`config.mk`:
```
export PLATFORM = ihp-sg13g2
export DESIGN_NAME = sipo_rx
export DESIGN_NICKNAME = d
export VERILOG_FILES = /design/src/rtl/sipo_rx.sv
export SDC_FILE = /design/constraint.sdc
export NUM_CORES = 1
export LEC_CHECK = 0
export ABC_AREA = 1
export BUFFER_PORTS_ARGS = -buffer_cell sg13g2_buf_2
export CAP_MARGIN = 20
export CORE_AREA = 24 24 87 90
export DETAILED_ROUTE_END_ITERATION = 16
export DIE_AREA = 0 0 111 114
export GPL_TIMING_DRIVEN = 0
export MAX_ROUTING_LAYER = Metal4
export PLACE_DENSITY = 0.57
export SLEW_MARGIN = 10
export SYNTH_ARGS = -nofsm -noshare
export SYNTH_HDL_FRONTEND = slang
export SYNTH_SLANG_ARGS = --single-unit
```
`constraint.sdc`:
```
create_clock -name clk -period 0.8 [get_ports clk]
set_input_delay 0.16 -clock clk [delete_from_list [all_inputs] [get_ports clk]]
set_output_delay 0.16 -clock clk [all_outputs]
set_load 0.02 [all_outputs]
```
`src/rtl/sipo_rx.sv`:
```
// Serial-in parallel-out receiver: assembles WIDTH qualified serial bits into a held word
// with a one-cycle valid strobe. Define SIPO_PARITY_EN to append and check an even parity bit.
module sipo_rx #(
  parameter int WIDTH     = 4,
  parameter bit MSB_FIRST = 1'b1
) (
  input  logic             clk,
  input  logic             rst,
  input  logic             sin,
  input  logic             sen,
  input  logic             clr,
  output logic [WIDTH-1:0] pout,
  output logic             pvalid,
  output logic             busy,
  output logic             perr
);

`ifdef SIPO_PARITY_EN
  localparam int FRAME = WIDTH + 1;
`else
  localparam int FRAME = WIDTH;
`endif
  localparam int             CNT_W    = $clog2(FRAME + 1);
  localparam logic [CNT_W-1:0] CNT_LAST = CNT_W'(FRAME - 1);
  localparam logic [CNT_W-1:0] CNT_ONE  = CNT_W'(1);
  localparam logic [CNT_W-1:0] CNT_ZERO = CNT_W'(0);

  logic [WIDTH-1:0] shreg;
  logic [CNT_W-1:0] cnt;
  logic [WIDTH-1:0] shreg_nxt;
  logic [CNT_W-1:0] cnt_nxt;
  logic [WIDTH-1:0] shifted;
  logic [WIDTH-1:0] done_word;
  logic             done;

  function automatic logic [WIDTH-1:0] shift_in(input logic [WIDTH-1:0] s, input logic b);
    logic [WIDTH-1:0] r;
    if (MSB_FIRST) begin
      r = {s[WIDTH-2:0], b};
    end else begin
      r = {b, s[WIDTH-1:1]};
    end
    return r;
  endfunction

  function automatic logic even_parity(input logic [WIDTH-1:0] data);
    return ^data;
  endfunction

  // Next-state for the shift register and bit counter; clr outranks sen.
  always_comb begin
    shifted   = shift_in(shreg, sin);
    shreg_nxt = shreg;
    cnt_nxt   = cnt;
    done      = 1'b0;
`ifdef SIPO_PARITY_EN
    // The final frame bit is parity: the data word is already complete in shreg.
    done_word = shreg;
`else
    done_word = shifted;
`endif
    if (clr) begin
      shreg_nxt = '0;
      cnt_nxt   = CNT_ZERO;
    end else if (sen) begin
      if (cnt == CNT_LAST) begin
        done      = 1'b1;
        cnt_nxt   = CNT_ZERO;
        shreg_nxt = '0;
      end else begin
        cnt_nxt   = cnt + CNT_ONE;
        shreg_nxt = shifted;
      end
    end else begin
      shreg_nxt = shreg;
      cnt_nxt   = cnt;
    end
  end

  // Registered state and outputs; rst clears everything.
  always_ff @(posedge clk) begin
    if (rst) begin
      shreg  <= '0;
      cnt    <= CNT_ZERO;
      pout   <= '0;
      pvalid <= 1'b0;
      busy   <= 1'b0;
    end else begin
      shreg  <= shreg_nxt;
      cnt    <= cnt_nxt;
      pvalid <= done;
      busy   <= (cnt_nxt != CNT_ZERO);
      if (done) begin
        pout <= done_word;
      end else begin
        pout <= pout;
      end
    end
  end

`ifdef SIPO_PARITY_EN
  // Parity flag updates only on completion and holds until the next word or rst.
  always_ff @(posedge clk) begin
    if (rst) begin
      perr <= 1'b0;
    end else if (done) begin
      perr <= even_parity(shreg) ^ sin;
    end else begin
      perr <= perr;
    end
  end
`else
  assign perr = 1'b0;
`endif

endmodule

```
==> results of run 1 <==
## cell usage after synthesis (all sizes together)
cell	instances	area share [%]
dfrbpq	12	55
inv	11	6.8
nand2	10	7.1
nand3	9	7.6
nand2b	6	5.1
nor2b	5	4.6
a21oi	3	2.5
nor2	3	2.4
o21ai	3	2.5
buf	2	4.9
tiehi	1	0.68
tielo	1	0.68
## worst max path at each step
stage	endpoint	slack, ns
floorplan	pout[0]	0.13
global placement	busy	0.004
detailed placement	pout[1]	-0.16
CTS	pout[1]	0.02
global route	pout[1]	0.02
finish	pout[1]	0.08
## area by class of cell
cell class	count	share of cell area (%)
sequential	12	45.6
inverter	11	5.59
multi-input combinational	39	26.6
tie	13	7.27
clock buffer	3	2.10
timing repair buffer	13	8.81
buffer	2	4.06
## state kept, by name, indices dropped and copies added, names as in the netlist
register,count
shreg,3
pout,4
busy,1
pvalid,1
cnt,3
## cell families after synthesis
logic type / share of synthesized area [%]
AND/OR/NAND/NOR: 26.8
buffers and inverters: 11.7
flip-flops: 55.0
AO/OA/AOI/OAI: 5.09
other: 1.36
## layer usage
metal,wire (um),up-vias,share of wire [%],track usage [%]
Metal5,0,-,0,-
Metal4,0,0,0,0
Metal3,688,0,43,3.07
Metal2,895,166,57,5.21
Metal1,-,253,-,-
## power groups by stage
stage | Sequential, mW | Combinational, mW | Clock (mW)
finish | 0.822 | 0.0637 | 0.194
global placement | 0.837 | 0.0588 | 0
global route | 0.819 | 0.0726 | 0.228
detailed placement | 0.838 | 0.0605 | 0
CTS | 0.821 | 0.0608 | 0.203
floorplan | 0.838 | 0.0431 | 0
## stage by stage
stage | std cells | total power [mW] | hold slack (ns) | utilization, %
after floorplan | 77 | 0.881 | 0.216 | -
after global placement | 86 | 0.896 | 0.287 | 32.3
after detailed placement | 87 | 0.898 | 0.286 | 32.5
after CTS | 91 | 1.08 | 0.112 | 33.5
after global routing | 93 | 1.12 | 0.112 | 34.1
final | 93 | 1.08 | 0.122 | 34.1
## cell usage in the layout (no fill, tap or decap)
master	count
a21oi_1	3
buf_1	3
buf_16	1
buf_2	14
dfrbpq_1	10
dfrbpq_2	2
inv_1	10
inv_8	1
nand2_1	8
nand2_2	2
nand2b_1	6
nand3_1	9
nor2_1	2
nor2_2	1
nor2b_1	4
nor2b_2	1
o21ai_1	3
tiehi	12
tielo	1
## worst max-delay path: cells and delay by family, from the launching register on
kind / cells / cell delay (ns)
buffers and inverters: 2 / 0.15
flip-flops: 1 / 0.19
AND/OR/NAND/NOR: 4 / 0.29
## timing repair
item	4_1_cts	5_1_grt
endpoints found under the setup margin	1	4
resized for setup	0	4
hold buffers	0	0
setup buffers	1	2
==> flow_summary_export.csv, run 1 <==
group,metric,value,unit
job,maxCapViolations,0,
critical_path,critical_path_class,"reg -> reg",
global_route,antenna_found_initial,0,
power,switching_share,14.6,%
hold_path,hp-start,"rst",
critical_path,cp.arrival,0.78,ns
clock_tree,cts_tree,"done",
floorplan,dieArea,12700,um^2
hold_path,hold_end,"pvalid",
clock_tree,htree_levels,1,
sta,rsz0062_at_grt,"no",
sta,min_period,0.724,ns
sta,fmaxAchievable,1380,MHz
sta,worst_slack,0.0761,ns
status,outcome,"finished clean",
critical_path,max_stage_delay,0.19,ns
critical_path,reg2reg_to,"pout[1]",
clock_tree,clkSinkCount,12,
place,gp_congestion,0.628,
power,vdd_ir_drop_max,2.01,mV
critical_path,end_kind,"register",
global_route,grt_usage,2.79,%
finish,n_antenna_cell,0,
sta,drv_fanout,0,
global_route,grt-ovfl-total,0,
finish,multi_input_area,345,um^2
finish,design_area,1300,um^2
critical_path,rrSetupSlack,0.08,ns
sta,hold_viol_final,0,
sta,fin_skew,0.00755,ns
floorplan,pin_count,12,
logic_synthesis,ys_ff_latch,12,
critical_path,critPathLaunch,"cnt[2]",
critical_path,cp_slowest_cell,"dfrbpq_1",
power,power.leakage,162,nW
finish,syn_to_final_growth,21.4,%
global_route,grt_start_max_net_pins,9,
routing,drc,0,
clock_tree,clk_latency,0.17,ns
power,clkPwrFrac,17.9,%
global_route,grt_pass1_wl,2.62,mm
routing,antenna_left,0,
routing,drtPass1Iterations,3,
routing,via_per_inst,4.51,
logic_synthesis,synthDistinctLibCells,17,
critical_path,crit_path_max_fanout,4,
critical_path,start_kind,"register",
power,power_frac_comb,5.9,%
routing,drt-wirelength-per-cell,17.0,um
power,powerDensity,832,nW/um^2
floorplan,die_w,111,um
global_route,grt_pass1_vias,424,
place,preCtsSetupSlack,-0.163,ns
critical_path,r2r_cells,6,
clock_tree,cts_root_buf,"buf_2",
place,dp_hpwl,1.25,mm
power,p_int,0.922,mW
power,p_switching,0.158,mW
routing,wirelength,1.58,mm
logic_synthesis,syn_inst,66,
hold_path,worst_hold_path_type,"in -> reg",
place,port-buffer-count,9,
power,seq_power_share,76.2,%
logic_synthesis,syn_area,1070,um^2
sta,setup_violations,0,
sta,fin_tns_setup,0,ns
logic_synthesis,avgSynthCellArea,16.2,um^2
floorplan,initial_utilization,28.1,%
sta,fin_crit_sh,90.5,%
finish,nFillCells,254,
finish,nets,100,
logic_synthesis,seq_area_frac_synth,55.0,%
place,dpl_cell_area,1240,um^2
sta,tightest_slew,0.277,ns
sta,slew_headroom,89.0,%
clock_tree,clkSlewWorstSetupHoldPaths,0.06,ns
hold_path,holdPathStages,2,
floorplan,coreArea,3800,um^2
critical_path,worstPathRequired,0.86,ns
floorplan,rows,16,
logic_synthesis,yosys_warnings,1,
routing,drt-initial-drc-count,12,
clock_tree,cts_made_buffers,3,
floorplan,num_tap_cells,0,
critical_path,cp_cell_sequence,"inv_1, nor2b_2, buf_2, nand3_1, nand2_1, nor2b_1",
finish,ff_latch_area,591,um^2
clock_tree,cts.path.max_buffers,2,
floorplan,die_h,114,um
critical_path,reg2reg_from,"cnt[2]",
routing,vias,419,
sta,drv_slew,0,
finish,drive_gt1_share,23.7,%
Note: power is estimated with default switching activity, not from simulation.
==> run 2, diff against run 1 <==
--- a/config.mk
+++ b/config.mk
@@ -14,7 +14,9 @@
 export GPL_TIMING_DRIVEN = 0
 export MAX_ROUTING_LAYER = Metal4
 export PLACE_DENSITY = 0.57
-export SLEW_MARGIN = 10
+export SETUP_SLACK_MARGIN = 0.1
+export SKIP_LAST_GASP = 1
+export SLEW_MARGIN = 20
 export SYNTH_ARGS = -nofsm -noshare
 export SYNTH_HDL_FRONTEND = slang
 export SYNTH_SLANG_ARGS = --single-unit
==> flow_summary_export.csv, run 2 (same netlist as run 1, synthesis figures left out) <==
group,metric,value,unit
power,vdd_ir_drop_max,1.98,mV
place,dp_hpwl,1.25,mm
place,dpl_cell_area,1240,um^2
sta,setup_violations,0,
sta,fin_skew,0.00516,ns
finish,regMostFlops,"pout",
finish,reg_top3,"pout: 4 flops, cnt: 3 flops, shreg: 3 flops",
floorplan,die_h,114,um
critical_path,r2r_cells,5,
routing,drt-wirelength-per-cell,17.4,um
clock_tree,clkSlewWorstSetupHoldPaths,0.06,ns
clock_tree,clk_latency,0.17,ns
clock_tree,clkSinkCount,12,
clock_tree,cts_made_buffers,3,
floorplan,rows,16,
hold_path,hold_end,"pvalid",
critical_path,crit_path_max_fanout,5,
sta,hold_viol_final,0,
global_route,antenna_found_initial,0,
finish,largest_reg_flops,4,
sta,drv_fanout,0,
global_route,gr-usage-metal3,3.10,%
critical_path,cp.arrival,0.75,ns
floorplan,pin_count,12,
sta,min_period,0.706,ns
sta,fin_crit_sh,88.3,%
power,powerDensity,815,nW/um^2
global_route,use_metal4,0,%
finish,final_common_cell,"buf_2",
finish,final_util,34.8,%
finish,n_antenna_cell,0,
finish,drive_gt1_share,25.0,%
place,port-buffer-count,9,
critical_path,reg2reg_from,"cnt[2]",
hold_path,holdPathStages,2,
routing,drt-initial-drc-count,14,
finish,design_area,1320,um^2
place,gp_congestion,0.628,
clock_tree,cts_root_buf,"buf_2",
sta,tightest_slew,0.295,ns
floorplan,initial_utilization,28.1,%
clock_tree,cts_tree,"done",
routing,wirelength,1.67,mm
routing,via_per_inst,4.55,
routing,drtPass1Iterations,4,
sta,slew_headroom,88.2,%
sta,fin_tns_setup,0,ns
floorplan,die_w,111,um
critical_path,rrSetupSlack,0.09,ns
status,outcome,"finished clean",
routing,drc,0,
sta,rsz0062_at_grt,"yes",
clock_tree,cts_hold_buffers,0,
finish,nets,103,
global_route,grt_use_metal2,5.40,%
place,placed_cells,87,
power,power.leakage,159,nW
clock_tree,htree_levels,1,
finish,instances_no_fill,96,
hold_path,hp-start,"rst",
critical_path,reg2reg_to,"pout[1]",
clock_tree,cts.path.max_buffers,2,
hold_path,worst_hold_path_type,"in -> reg",
finish,final_cell_mix,"buf_2, tiehi, dfrbpq_1",
routing,vias,437,
sta,drv_slew,0,
power,finalPower,1.08,mW
global_route,busiest_layer,"Metal2",
global_route,grt_pass1_vias,440,
floorplan,coreArea,3800,um^2
routing,antenna_left,0,
floorplan,num_tap_cells,0,
floorplan,dieArea,12700,um^2
global_route,grt-ovfl-total,0,
critical_path,end_kind,"register",
sta,fmaxAchievable,1420,MHz
critical_path,critPathLaunch,"cnt[2]",
critical_path,critical_path_class,"reg -> reg",
global_route,grt_pass1_wl,2.67,mm
global_route,grt_usage,2.86,%
global_route,grt_start_max_net_pins,9,
job,maxCapViolations,0,
finish,nFillCells,256,
finish,syn_to_final_growth,23.9,%
critical_path,worstPathRequired,0.85,ns
critical_path,start_kind,"register",
-- run 2: final cells by class --
cell class	count	area (um^2)	area share [%]
repair buffers	16	136	10.3
tie cells	13	94.3	7.12
clock buffers	3	27.2	2.05
inverters	11	74.4	5.62
flip-flops and latches	12	591	44.7
plain buffers	2	52.6	3.97
multi-input cells	39	348	26.3
-- run 2: repair_timing --
item,4_1_cts,5_1_grt
endpoints found under the setup margin,8,11
pin swaps,0,1
setup buffers,6,0
gates resized for setup,4,2
-- run 2: per-layer routing --
| metal | wire length (um) | part of all wire [%] | up-vias |
|---|---|---|---|
| Metal1 | - | - | 259 |
| Metal2 | 959 | 57 | 172 |
| Metal3 | 680 | 41 | 6 |
| Metal4 | 31 | 1.9 | 0 |
| Metal5 | 0 | 0 | - |
-- run 2: worst max path at each step --
| stage | slack (ns) | cells past startpoint | to |
|---|---|---|---|
| finish | 0.09 | 5 | pout[1] |
| detailed placement | -0.16 | 7 | pout[1] |
| floorplan | 0.13 | 5 | pout[0] |
| CTS | 0.09 | 5 | pout[1] |
| global placement | 0.004 | 4 | busy |
| global route | 0.03 | 6 | pout[1] |
-- run 2: critical path, cell delays in order, from the launching register on --
cell,delay (ns)
dfrbpq_1,0.19
inv_1,0.03
nor2b_2,0.13
nand2_2,0.10
nand2b_1,0.06
nor2b_1,0.09
-- run 2: power breakdown --
part | switching, mW | internal (mW) | total [mW]
Combinational | 0.0365 | 0.0280 | 0.0644
Clock | 0.117 | 0.0751 | 0.193
Sequential | 0.00376 | 0.819 | 0.823
-- run 2: stage by stage --
step | hold WS (ns) | worst slack [ns]
global placement | 0.287 | 0.00428
detailed placement | 0.286 | -0.163
global route | 0.110 | 0.0304
CTS | 0.111 | 0.0859
floorplan | 0.216 | 0.127
finish | 0.119 | 0.0939
